## config.mk

```make
export PLATFORM = ihp-sg13g2
export DESIGN_NAME = oled_spi_sink
export DESIGN_NICKNAME = d
export VERILOG_FILES = /design/src/rtl/oled_spi_sink_pkg.sv /design/src/rtl/oled_spi_deserializer.sv /design/src/rtl/oled_spi_sink.sv
export SDC_FILE = /design/constraint.sdc
export NUM_CORES = 1
export LEC_CHECK = 0
export BUFFER_PORTS_ARGS = -buffer_cell sg13g2_buf_2
export CORE_MARGIN = 25
export CORE_UTILIZATION = 50
export CTS_CLUSTER_SIZE = 4
export DETAILED_ROUTE_END_ITERATION = 8
export PLACE_DENSITY = 0.73
export SYNTH_ARGS = -nofsm -noshare
export SYNTH_HDL_FRONTEND = slang
export SYNTH_SLANG_ARGS = --single-unit
export TNS_END_PERCENT = 1
```

## constraint.sdc

```tcl
create_clock -name clk -period 2.61 [get_ports clk]
set_input_delay 0.522 -clock clk [delete_from_list [all_inputs] [get_ports clk]]
set_output_delay 0.522 -clock clk [all_outputs]
set_load 0.005 [all_outputs]
```

## src/rtl/oled_spi_sink_pkg.sv

```systemverilog
// Shared opcodes, addressing modes and reset defaults for the OLED
// SPI driver and its receive-side sink.
package oled_spi_sink_pkg;

  localparam logic [7:0] OP_DISP_OFF   = 8'hAE;
  localparam logic [7:0] OP_DISP_ON    = 8'hAF;
  localparam logic [7:0] OP_ENTIRE_OFF = 8'hA4;
  localparam logic [7:0] OP_ENTIRE_ON  = 8'hA5;
  localparam logic [7:0] OP_NORMAL     = 8'hA6;
  localparam logic [7:0] OP_INVERSE    = 8'hA7;
  localparam logic [7:0] OP_CONTRAST   = 8'h81;
  localparam logic [7:0] OP_ADDR_MODE  = 8'h20;
  localparam logic [7:0] OP_PAGE_BASE  = 8'hB0;

  localparam logic [1:0] MODE_HORZ = 2'd0;
  localparam logic [1:0] MODE_VERT = 2'd1;
  localparam logic [1:0] MODE_PAGE = 2'd2;

  localparam logic [7:0] CONTRAST_RST = 8'h7F;
  localparam logic [1:0] MODE_RST     = MODE_PAGE;

  typedef enum logic [1:0] {
    ST_OPCODE,
    ST_ARG_CONTRAST,
    ST_ARG_MODE
  } cmd_state_e;

  // Column opcodes 00h-0Fh / 10h-1Fh load one nibble each.
  function automatic logic [7:0] set_nibble(
    input logic [7:0] v,
    input logic       hi,
    input logic [3:0] n
  );
    return hi ? {n, v[3:0]} : {v[7:4], n};
  endfunction

endpackage

```

## src/rtl/oled_spi_deserializer.sv

```systemverilog
// Pin synchronisers, sclk edge detect and MSB-first byte shifter
// for the OLED SPI sink.
module oled_spi_deserializer #(
  parameter int SYNC_STAGES = 2
) (
  input  logic       clk,
  input  logic       rst_n,
  input  logic       i_sclk,
  input  logic       i_sdin,
  input  logic       i_cmd,
  input  logic       i_cs,
  input  logic       i_res,
  output logic       o_byte_stb,
  output logic [7:0] o_byte,
  output logic       o_byte_is_data,
  output logic       o_res_n
);

  // Bit order {res, cs, cmd, sdin, sclk}; idle levels at reset.
  localparam logic [4:0] SYNC_RST = 5'b11000;

  logic [SYNC_STAGES-1:0][4:0] r_sync;
  logic [4:0] w_pins;
  logic [4:0] w_s;
  logic       w_sclk;
  logic       w_sdin;
  logic       w_cmd;
  logic       w_cs;
  logic       w_res;
  logic       r_sclk_d;
  logic       r_cs_d;
  logic [6:0] r_shift;
  logic [2:0] r_cnt;
  logic       w_take;

  assign w_pins = {i_res, i_cs, i_cmd, i_sdin, i_sclk};
  assign w_s    = r_sync[SYNC_STAGES-1];
  assign w_sclk = w_s[0];
  assign w_sdin = w_s[1];
  assign w_cmd  = w_s[2];
  assign w_cs   = w_s[3];
  assign w_res  = w_s[4];

  always_ff @(posedge clk or negedge rst_n) begin
    if (!rst_n) begin
      r_sync <= {SYNC_STAGES{SYNC_RST}};
    end else begin
      r_sync <= {r_sync[SYNC_STAGES-2:0], w_pins};
    end
  end

  // cs is judged one sample back so a final edge coinciding with
  // cs rising still completes its byte.
  assign w_take = w_sclk & ~r_sclk_d & ~r_cs_d & w_res;

  always_ff @(posedge clk or negedge rst_n) begin
    if (!rst_n) begin
      r_sclk_d <= 1'b0;
      r_cs_d   <= 1'b1;
      r_shift  <= '0;
      r_cnt    <= '0;
    end else begin
      r_sclk_d <= w_sclk;
      r_cs_d   <= w_cs;
      if (!w_res) begin
        r_shift <= '0;
        r_cnt   <= '0;
      end else begin
        if (w_take) begin
          r_shift <= {r_shift[5:0], w_sdin};
          r_cnt   <= r_cnt + 3'd1;
        end
        if (w_cs) r_cnt <= '0;
      end
    end
  end

  assign o_byte_stb     = w_take & (r_cnt == 3'd7);
  assign o_byte         = {r_shift, w_sdin};
  assign o_byte_is_data = w_cmd;
  assign o_res_n        = w_res;

endmodule

```

## src/rtl/oled_spi_sink.sv

```systemverilog
// SSD1306-style SPI receiver: command decode, configuration
// registers and GDDRAM write strobes with address auto-advance.
module oled_spi_sink
  import oled_spi_sink_pkg::*;
#(
  parameter int DISPLAY_WIDTH = 128,
  parameter int DISPLAY_PAGES = 8,
  parameter int SYNC_STAGES   = 2,
  localparam int CW = $clog2(DISPLAY_WIDTH),
  localparam int PW = $clog2(DISPLAY_PAGES),
  localparam int AW = $clog2(DISPLAY_WIDTH*DISPLAY_PAGES)
) (
  input  logic          clk,
  input  logic          rst_n,
  input  logic          sclk,
  input  logic          sdin,
  input  logic          res,
  input  logic          cmd,
  input  logic          cs,
  output logic          display_on,
  output logic [7:0]    contrast,
  output logic          inverse,
  output logic          entire_on,
  output logic [1:0]    addr_mode,
  output logic          wr_en,
  output logic [AW-1:0] wr_addr,
  output logic [7:0]    wr_data,
  output logic          byte_valid,
  output logic [7:0]    byte_data,
  output logic          byte_is_data,
  output logic          cmd_unknown
);

  logic       w_stb;
  logic [7:0] w_byte;
  logic       w_is_data;
  logic       w_res_n;

  oled_spi_deserializer #(
    .SYNC_STAGES(SYNC_STAGES)
  ) u_deser (
    .clk           (clk),
    .rst_n         (rst_n),
    .i_sclk        (sclk),
    .i_sdin        (sdin),
    .i_cmd         (cmd),
    .i_cs          (cs),
    .i_res         (res),
    .o_byte_stb    (w_stb),
    .o_byte        (w_byte),
    .o_byte_is_data(w_is_data),
    .o_res_n       (w_res_n)
  );

  cmd_state_e    r_state, w_state;
  logic          r_disp, w_disp;
  logic [7:0]    r_con, w_con;
  logic          r_inv, w_inv;
  logic          r_ent, w_ent;
  logic [1:0]    r_mode, w_mode;
  logic [CW-1:0] r_col, w_col;
  logic [PW-1:0] r_page, w_page;
  logic          r_wr_en, w_wr_en;
  logic [AW-1:0] r_wr_addr, w_wr_addr;
  logic [7:0]    r_wr_data, w_wr_data;
  logic          r_bv, w_bv;
  logic [7:0]    r_bd, w_bd;
  logic          r_bid, w_bid;
  logic          r_unk, w_unk;

  logic          w_col_last;
  logic          w_page_last;
  logic [CW-1:0] w_col_inc;
  logic [PW-1:0] w_page_inc;
  logic          w_op_disp;
  logic          w_op_ent;
  logic          w_op_inv;
  logic          w_op_con;
  logic          w_op_mode;
  logic          w_op_col;
  logic          w_op_page;

  assign w_col_last  = (r_col == CW'(DISPLAY_WIDTH-1));
  assign w_page_last = (r_page == PW'(DISPLAY_PAGES-1));
  assign w_col_inc   = w_col_last ? '0 : r_col + CW'(1);
  assign w_page_inc  = w_page_last ? '0 : r_page + PW'(1);

  assign w_op_disp = (w_byte[7:1] == OP_DISP_OFF[7:1]);
  assign w_op_ent  = (w_byte[7:1] == OP_ENTIRE_OFF[7:1]);
  assign w_op_inv  = (w_byte[7:1] == OP_NORMAL[7:1]);
  assign w_op_con  = (w_byte == OP_CONTRAST);
  assign w_op_mode = (w_byte == OP_ADDR_MODE);
  assign w_op_col  = (w_byte[7:5] == 3'b000);
  assign w_op_page = (w_byte[7:4] == OP_PAGE_BASE[7:4]) &&
                     (int'(w_byte[3:0]) < DISPLAY_PAGES);

  always_comb begin
    w_state   = r_state;
    w_disp    = r_disp;
    w_con     = r_con;
    w_inv     = r_inv;
    w_ent     = r_ent;
    w_mode    = r_mode;
    w_col     = r_col;
    w_page    = r_page;
    w_wr_en   = 1'b0;
    w_wr_addr = r_wr_addr;
    w_wr_data = r_wr_data;
    w_bv      = 1'b0;
    w_bd      = r_bd;
    w_bid     = r_bid;
    w_unk     = 1'b0;
    if (w_stb) begin
      w_bv  = 1'b1;
      w_bd  = w_byte;
      w_bid = w_is_data;
      if (w_is_data) begin
        w_wr_en   = 1'b1;
        w_wr_addr = AW'({r_page, r_col});
        w_wr_data = w_byte;
        unique case (r_mode)
          MODE_HORZ: begin
            w_col = w_col_inc;
            if (w_col_last) w_page = w_page_inc;
          end
          MODE_VERT: begin
            w_page = w_page_inc;
            if (w_page_last) w_col = w_col_inc;
          end
          default: w_col = w_col_inc;
        endcase
      end else begin
        unique case (r_state)
          ST_ARG_CONTRAST: begin
            w_con   = w_byte;
            w_state = ST_OPCODE;
          end
          ST_ARG_MODE: begin
            if (w_byte <= {6'd0, MODE_PAGE}) w_mode = w_byte[1:0];
            w_state = ST_OPCODE;
          end
          default: begin
            unique case (1'b1)
              w_op_disp: w_disp  = w_byte[0];
              w_op_ent:  w_ent   = w_byte[0];
              w_op_inv:  w_inv   = w_byte[0];
              w_op_con:  w_state = ST_ARG_CONTRAST;
              w_op_mode: w_state = ST_ARG_MODE;
              w_op_col:  w_col   = CW'(set_nibble(8'(r_col),
                                                 w_byte[4],
                                                 w_byte[3:0]));
              w_op_page: w_page  = PW'(w_byte[3:0]);
              default:   w_unk   = 1'b1;
            endcase
          end
        endcase
      end
    end
  end

  always_ff @(posedge clk or negedge rst_n) begin
    if (!rst_n) begin
      r_state   <= ST_OPCODE;
      r_disp    <= 1'b0;
      r_con     <= CONTRAST_RST;
      r_inv     <= 1'b0;
      r_ent     <= 1'b0;
      r_mode    <= MODE_RST;
      r_col     <= '0;
      r_page    <= '0;
      r_wr_en   <= 1'b0;
      r_wr_addr <= '0;
      r_wr_data <= '0;
      r_bv      <= 1'b0;
      r_bd      <= '0;
      r_bid     <= 1'b0;
      r_unk     <= 1'b0;
    end else if (!w_res_n) begin
      // Display res pin: soft reset overrides any completing byte.
      r_state   <= ST_OPCODE;
      r_disp    <= 1'b0;
      r_con     <= CONTRAST_RST;
      r_inv     <= 1'b0;
      r_ent     <= 1'b0;
      r_mode    <= MODE_RST;
      r_col     <= '0;
      r_page    <= '0;
      r_wr_en   <= 1'b0;
      r_wr_addr <= '0;
      r_wr_data <= '0;
      r_bv      <= 1'b0;
      r_bd      <= '0;
      r_bid     <= 1'b0;
      r_unk     <= 1'b0;
    end else begin
      r_state   <= w_state;
      r_disp    <= w_disp;
      r_con     <= w_con;
      r_inv     <= w_inv;
      r_ent     <= w_ent;
      r_mode    <= w_mode;
      r_col     <= w_col;
      r_page    <= w_page;
      r_wr_en   <= w_wr_en;
      r_wr_addr <= w_wr_addr;
      r_wr_data <= w_wr_data;
      r_bv      <= w_bv;
      r_bd      <= w_bd;
      r_bid     <= w_bid;
      r_unk     <= w_unk;
    end
  end

  assign display_on   = r_disp;
  assign contrast     = r_con;
  assign inverse      = r_inv;
  assign entire_on    = r_ent;
  assign addr_mode    = r_mode;
  assign wr_en        = r_wr_en;
  assign wr_addr      = r_wr_addr;
  assign wr_data      = r_wr_data;
  assign byte_valid   = r_bv;
  assign byte_data    = r_bd;
  assign byte_is_data = r_bid;
  assign cmd_unknown  = r_unk;

endmodule

```

==> impl_metrics.tcl, run 1 <==
set metrics [dict create \
    status "finished, violations left" \
    failed_checks "max-fanout violations" \
    wl_mm 11.9 \
    first_pass_iters 4 \
    finalClockSkew_ps 3.84 \
    hold_buffers 0 \
    gp_congestion 0.519 \
    grt_max_degree 17 \
    dpl_worst_slack_ps 1090 \
    worst_setup_path_start_kind "register" \
    dpl_cell_area_um2 7070 \
    use_metal3_pct 10.4 \
    cts_sinks 77 \
    synth_flop_cell "dfrbpq_1" \
    root_buffer "buf_4" \
    synth_seq_cells 77 \
    grt_usage_pct 6.37 \
    slew_headroom_pct 87.2 \
    fp.dieH_um 164 \
    yosysUniqueCellTypes 30 \
    multi_input_area_um2 2420 \
    antenna_found_initial 0 \
    leakagePower_nw 352 \
    vias_per_cell 6.13 \
    cp.arrival_ps 1730 \
    drtIter0Drc 134 \
    rows 29 \
    seq_area_um2 3770 \
    yosysTopAreaCell "dfrbpq_1" \
    gr-total-overflow 0 \
    holdWs_ps 191 \
    start_util_pct 52.5 \
    core-area_um2 12400 \
    grt_pass1_vias 2934 \
    wl_per_cell_um 25.8 \
    clockBufferDepth 2 \
    power_density_nw_per_um2 327 \
    p_total_mw 2.44 \
    final_layout_size_suffix_gt1_share_pct 15.1 \
    cts_setup_buffers 0 \
    period_needed_ps 1530 \
    setup_viol 0 \
    netlist_area_um2 6520 \
    n_antenna_cell 0 \
    fmax_mhz 654 \
    whs_path_depth 0 \
    critPathMaxFanout 8 \
    peakVddDrop_v 0.00475 \
    crit_required_ps 2810 \
    synth.net_count 386 \
    hp-start "u_deser.r_sync[1]" \
    die-area_um2 27000 \
    die_x_um 164 \
    finalNetCount 470 \
    yosysMostFrequentCell "dfrbpq_1" \
    cp-end-kind "register" \
    r2r_setup_slack_ps 1080 \
    worstReg2RegStart "u_deser.w_s[4]" \
    cts_htree_levels 4 \
    area_growth_pct 14.7 \
    tap_cells 0 \
    num_vias 2846 \
    clkLatencyLatePin_ps 340 \
    maxCapViolations 0 \
    ys_seq_area_share_pct 57.9 \
    synth_commonest_cells "dfrbpq_1 (77), nand2_1 (60), a21oi_1 (34)" \
    grtUsagemetal4_pct 0 \
    port_buffers 49 \
    ctsResizeCount 0 \
    rsz0062_at_grt "no" \
    post-route-period-util_pct 58.6 \
    syn_inst 379 \
    maxSlewViolCount 0 \
    io_pins 50 \
    dp_hpwl_mm 9.11 \
    path_class "register to register" \
    synth_area_leaders "dfrbpq_1 (58%), nand2_1 (6.7%), a21oi_1 (4.7%), o21ai_1 (4.6%), mux2_1 (3.9%)" \
    synth.avg_cell_area_um2 17.2 \
    setup_slack_ps 1080 \
    gr-usage-metal2_pct 15.7 \
    r2r_end "contrast[3]" \
    final_hold_viol_count 0 \
    ant_nets 0 \
    clkTransAtPathRegs_ps 30 \
    yosysWarnings 1 \
    worst_pin_slew_ps 320 \
    drc_errors 0 \
    tns_ps 0 \
    drv_fanout 1 \
    cts_tree "done" \
    grt.busiest_layer "Metal2" \
    fillers 630 \
    hold_path_end "u_deser.w_s[1]" \
    fin_area_um2 7480 \
    r2r_cells 6 \
    grt_pass1_wl_mm 19.2 \
    cts_buffers 17 \
    synth_top_area_share_pct 57.9 \
    hp-class "register to register" \
]
-- layout make-up --
type	count	share of cell area [%]
clock buffer	17	5.24
inverter	24	1.80
multi-input combinational	253	32.4
clock inverter	3	0.218
timing repair buffer	90	9.92
sequential	77	50.4
-- placed cells by master, fill, tap and decap left out, types with 14 or more instances in the layout --
master     n
buf_1     41
buf_8     16
o21ai_1   33
dfrbpq_1  77
nand3_1   26
mux2_1    14
buf_2     49
a21oi_1   34
nor2_1    22
inv_1     25
nand2_1   60
-- report_power, final --
part | total [mW] | internal, mW | switching [mW]
combinational | 0.0643 | 0.0224 | 0.0419
clock | 0.765 | 0.465 | 0.300
sequential | 1.62 | 1.60 | 0.0105
-- metrics by stage --
| stage | cells | util (%) |
|---|---|---|
| finish | 464 | 60.2 |
| detailed placement | 444 | 56.9 |
| CTS | 464 | 60.2 |
| global route | 464 | 60.2 |
| floorplan | 379 | - |
| global placement | 444 | 56.9 |
-- flip-flops by register name, summed over array words and instances (netlist names), 5 cells and up --
register and count:
contrast 8, u_deser.r_shift 7, r_col 7, byte_data 8, wr_data 8, u_deser.w_s 5
wr_addr 10, u_deser.r_sync 5
-- per-layer routing --
metal	wire length, µm	vias up
Metal5	0	-
Metal4	46	0
Metal3	5680	16
Metal2	6220	1327
Metal1	-	1503
-- worst max-delay path by stage --
stage | cells past startpoint | slack [ps] | endpoint | start
finish | 6 | 1080 | contrast[3] | u_deser.w_s[4]
global route | 7 | 960 | contrast[6] | u_deser.w_s[4]
CTS | 6 | 1090 | contrast[3] | u_deser.w_s[4]
detailed placement | 6 | 1090 | contrast[3] | u_deser.w_s[4]
global placement | 4 | 1130 | contrast[5] | rst_n
floorplan | 6 | 1380 | r_col[0] | u_deser.w_s[4]
-- logic make-up after synthesis --
kind of cell | after synthesis | share of synthesized area [%]
AOI/OAI and AO/OA | 73 | 10.5
xor gates and xnor gates | 9 | 2.00
buffers and inverters | 49 | 5.01
DFF | 77 | 57.9
muxes | 14 | 3.90
and+or+nand+nor | 157 | 20.7
-- critical path: stages, from the launching register on --
cell	delay, ps
dfrbpq_1	240
nand2b_2	170
nor4_1	170
buf_1	170
nand3_1	310
buf_1	210
o21ai_1	120
No activity file was read; power rests on OpenSTA's default activity.
==> run 2: changes to the inputs <==
- clock period: 2.61 -> 1.5 ns (I/O delays scaled with it)
==> impl_metrics.tcl, run 2 (synthesis gave the netlist of run 1 again) <==
set metrics [dict create \
    status "finished, violations left" \
    failed_checks "max-fanout violations" \
    maxSlewViolCount 0 \
    peakVddDrop_v 0.00841 \
    vias_per_cell 6.17 \
    port_buffers 49 \
    drv_fanout 1 \
    dpl_worst_slack_ps 145 \
    dp_hpwl_mm 9.38 \
    cts_tree "done" \
    critPathMaxFanout 5 \
    cp.arrival_ps 1590 \
    antenna_found_initial 0 \
    grt_pass1_wl_mm 19.6 \
    fillers 651 \
    core-area_um2 12400 \
    worst_pin_slew_ps 326 \
    post-route-period-util_pct 92.0 \
    fin_util_pct 60.9 \
    multi_input_area_um2 2420 \
    cts_buffers 17 \
    die-area_um2 27000 \
    clkTransAtPathRegs_ps 30 \
    fp.dieH_um 164 \
    n_antenna_cell 0 \
    first_pass_iters 4 \
    hold_buffers 0 \
    gp_congestion 0.529 \
    wl_per_cell_um 25.9 \
    cp-end-kind "register" \
    hp-class "input port to register" \
    crit_required_ps 1710 \
    gr-total-overflow 0 \
    root_buffer "buf_4" \
    seq_area_um2 3770 \
    final_common_cell "dfrbpq_1" \
    wl_mm 12.2 \
    fin_area_um2 7560 \
    cts_htree_levels 4 \
    largest_register_ffs 10 \
    final_hold_viol_count 0 \
    worstReg2RegStart "u_deser.r_cnt[0]" \
    grt_pass1_vias 3009 \
    drc_errors 0 \
    num_vias 2911 \
    io_pins 50 \
    die_x_um 164 \
    grt_max_degree 17 \
    grt_usage_pct 6.44 \
    worst_setup_path_start_kind "register" \
    rows 29 \
    start_util_pct 52.5 \
    power_density_nw_per_um2 563 \
    fmax_mhz 725 \
    p_total_mw 4.26 \
    critical_path.startpoint "u_deser.r_cnt[0]" \
    finalClockSkew_ps 4.66 \
    ant_nets 0 \
    path_class "register to register" \
    tns_ps 0 \
    leakagePower_nw 342 \
    clkLatencyLatePin_ps 330 \
    rsz0062_at_grt "no" \
    setup_slack_ps 121 \
    tap_cells 0 \
    cts_sinks 77 \
    period_needed_ps 1380 \
    maxCapViolations 0 \
    final_layout_size_suffix_gt1_share_pct 15.9 \
    finalNetCount 478 \
    clockBufferDepth 2 \
    dpl_cell_area_um2 7140 \
    drtIter0Drc 183 \
    setup_viol 0 \
    slew_headroom_pct 87.0 \
    final_cell_mix "dfrbpq_1 (77), nand2_1 (60), buf_2 (52)" \
    hp-start "cmd" \
    area_growth_pct 16.0 \
]
==> run 2: per-layer routing <==
metal	track usage [%]	wire length, µm	vias up
Metal4	0	310	0
Metal5	0	0	-
Metal3	10.5	5640	52
Metal2	15.9	6280	1339
Metal1	-	-	1520
==> run 2: layout make-up <==
class / instances / area share (%)
repair buffers: 98 / 11.0
clock buffers: 17 / 5.18
inverters: 24 / 1.78
flip-flops and latches: 77 / 49.9
clock inverters: 3 / 0.216
multi-input cells: 253 / 32.0
==> run 2: timing repair <==
item                       in CTS  in global routing
gates resized for setup         0                  0
hold endpoints to repair        0                  0
setup buffers                   0                  1
setup endpoints to repair       0                  2
==> run 2: path summary, 6_finish.rpt <==
kind	endpoint	slack (ps)	cells past startpoint
min	u_deser.r_sync[2]	60	1
max in group asynchronous	u_deser.r_shift[2]	840	3
min in group asynchronous	wr_addr[4]	210	1
max	r_col[0]	120	5
max reg2reg	r_col[0]	120	5
min reg2reg	u_deser.w_s[1]	190	0
==> run 2: where the power goes <==
part           total [mW]  internal [mW]  switching, mW
clock                1.33          0.808          0.523
combinational       0.118         0.0432         0.0751
sequential           2.81           2.79         0.0167
total                4.26           3.64          0.615
==> run 2: worst max-delay path, stage by stage, from the launching register on <==
cell      delay (ps)
dfrbpq_1         210
nand3_1          110
or3_1            210
a221oi_1         290
o21ai_1          250
mux2_1           190
==> run 2: stage by stage <==
stage | std cells | hold slack [ps]
global route | 472 | 25.0
global placement | 451 | 185
CTS | 471 | 44.3
finish | 472 | 58.1
floorplan | 379 | 184
detailed placement | 451 | 184
==> run 3: changes to the inputs <==
- REMOVE_ABC_BUFFERS: not set -> 1
- SYNTH_HIERARCHICAL: not set -> 1
==> impl_metrics.tcl, run 3 <==
set metrics [dict create \
    status "finished, violations left" \
    failed_checks "max-fanout violations" \
    period_needed_ps 1430 \
    crit_path_cell_trace "nand2b_2 > nor3_2 > and3_1 > buf_8 > nor2b_1 > a221oi_1 > or3_1 > buf_2 > o21ai_1 > o21ai_1" \
    n_antenna_cell 0 \
    maxSlewViolCount 0 \
    maxCapViolations 0 \
    seq_area_um2 3770 \
    slew_headroom_pct 89.6 \
    r2r_setup_slack_ps 70 \
    crit_path_top_delay_cell "dfrbpq_1" \
    netlist_area_um2 6570 \
    hp-class "input port to register" \
    p_sw_mw 0.622 \
    p_total_mw 4.27 \
    grt_pass1_wl_mm 19.6 \
    r2r_cells 10 \
    final_cell_mix "dfrbpq_1 (77), buf_2 (58), buf_1 (42)" \
    final_hold_viol_count 0 \
    start_util_pct 52.7 \
    cp-end-kind "register" \
    use_metal3_pct 10.4 \
    yosysWarnings 4 \
    gp_congestion 0.513 \
    p_comb_share_pct 2.9 \
    port_buffers 49 \
    cp_common_cell "o21ai_1" \
    crit_path_max_incr_delay_ps 180 \
    syn_inst 371 \
    synth_flop_cell "dfrbpq_1" \
    ys_seq_area_share_pct 57.4 \
    worst_pin_slew_ps 260 \
    die-area_um2 27100 \
    fillers 673 \
    fmax_mhz 699 \
    p_int_mw 3.65 \
    num_vias 2934 \
    synth_seq_cells 77 \
    leakagePower_nw 340 \
    yosysTopAreaCell "dfrbpq_1" \
    ant_nets 0 \
    cts_buffers 17 \
    area_growth_pct 15.8 \
    gr-usage-metal2_pct 16.0 \
    cts_sinks 77 \
    final_common_cell "dfrbpq_1" \
    synth_top_area_share_pct 57.4 \
    clkTransAtPathRegs_ps 30 \
    grt_pass1_vias 3038 \
    grt.busiest_layer "Metal2" \
    synth.avg_cell_area_um2 17.7 \
    setup_viol 0 \
    dp_hpwl_mm 9.38 \
    cts_tree "done" \
    finalNonFillerCells 470 \
    switching_share_pct 14.6 \
    largest_register_ffs 10 \
    yosysUniqueCellTypes 32 \
    synth_area_leaders "dfrbpq_1 (57%), a22oi_1 (3.6%), a21oi_1 (3.6%), mux2_1 (3.6%), nor2_1 (3.2%)" \
    crit_required_ps 1720 \
    placed_cells 448 \
    first_pass_iters 4 \
    vias_per_cell 6.24 \
    multi_input_area_um2 2390 \
    p_clk_share_pct 31.2 \
    rows 29 \
    critPathMaxFanout 8 \
    drtIter0Drc 199 \
    worst_setup_path_start_kind "register" \
    final_layout_size_suffix_gt1_share_pct 18.1 \
    drc_errors 0 \
    cp.arrival_ps 1650 \
    drv_fanout 1 \
    finalNetCount 476 \
    gr-total-overflow 0 \
    cts_htree_levels 4 \
    rsz0062_at_grt "yes" \
    grtUsagemetal4_pct 0.357 \
    synth_commonest_cells "dfrbpq_1 (77), inv_1 (33), nor2_1 (29)" \
    tap_cells 0 \
    finalClockSkew_ps 2.47 \
    power_density_nw_per_um2 561 \
    grt_usage_pct 6.52 \
    core-area_um2 12500 \
    clockBufferDepth 2 \
    fp.dieH_um 165 \
    wl_per_cell_um 26.2 \
    wl_mm 12.3 \
    peakVddDrop_v 0.00702 \
    path_class "register to register" \
    grt_max_degree 17 \
    clkLatencyLatePin_ps 340 \
    p_seq_share_pct 65.9 \
    die_x_um 165 \
    post-route-period-util_pct 95.4 \
    antenna_found_initial 0 \
    whs_path_depth 1 \
    io_pins 50 \
    yosysMostFrequentCell "dfrbpq_1" \
    root_buffer "buf_4" \
]
==> run 3: changes by cell type in the layout (fill, tap and decap cells not counted), sizes merged, moves of 12 or more <==
cell,previous run,this run
nand2,61,25
a22oi,0,22
o21ai,33,19
nand3,26,14
nor2b,4,16
==> run 3: area by class of cell <==
class | instances | area share, %
sequential | 77 | 49.6
timing repair buffer | 101 | 11.2
clock buffer | 17 | 5.15
inverter | 33 | 2.36
multi-input combinational | 239 | 31.5
clock inverter | 3 | 0.215
==> run 3: worst max-delay path, delay by kind of cell, from the launching register on <==
| family | cells | cell delay [ps] |
|---|---|---|
| simple gates | 5 | 660 |
| flops | 1 | 180 |
| buf+inv | 2 | 210 |
| compound gates | 3 | 260 |
==> run 3: cell families after synthesis <==
| family | after synthesis | synth area share [%] |
|---|---|---|
| simple gates | 152 | 21.3 |
| mux | 13 | 3.59 |
| compound gates | 73 | 11.1 |
| buf+inv | 55 | 6.35 |
| flops | 77 | 57.4 |
| xor+xnor | 1 | 0.221 |
==> run 3: final timing paths <==
path | from | end
worst max-delay path | u_deser/w_s[4] | r_col[1]
worst min-delay path | cmd | u_deser/r_sync[2]
worst max register to register | u_deser/w_s[4] | r_col[1]
worst min register to register | u_deser/r_sync[4] | u_deser/w_s[4]
max in group asynchronous | rst_n | byte_data[1]
min in group asynchronous | rst_n | wr_en
==> run 3: power by group through the flow <==
stage	sequential (mW)	clock, mW	combinational (mW)
final	2.81	1.33	0.125
after detailed placement	2.84	0	0.122
after CTS	2.81	1.35	0.123
after floorplan	2.84	0	0.0492
after global placement	2.84	0	0.118
after global routing	2.81	1.44	0.139
==> run 3: per-stage QoR <==
step	instance area (µm²)	worst slack [ps]	utilization, %	TNS [ps]	hold WS, ps
finish	7610	69.5	61.0	0	50.0
global route	7610	-8.26	61.0	-13.5	20.3
CTS	7580	47.6	60.8	0	33.4
detailed placement	7170	5.42	57.5	0	188
global placement	7170	67.2	57.5	0	185
floorplan	6330	-352	-	-3830	184
==> run 3: per-layer routing <==
metal / part of all wire (%) / routed length (µm)
Metal3: 46 / 5690
Metal5: 0 / 0
Metal2: 51 / 6250
Metal4: 3.0 / 374
==> run 3: timing repair <==
item	CTS	global route
setup endpoints to repair	1	12
hold buffers	0	0
pin swaps	0	4
resized for setup	1	5
gates cloned	0	0
setup buffers	0	2
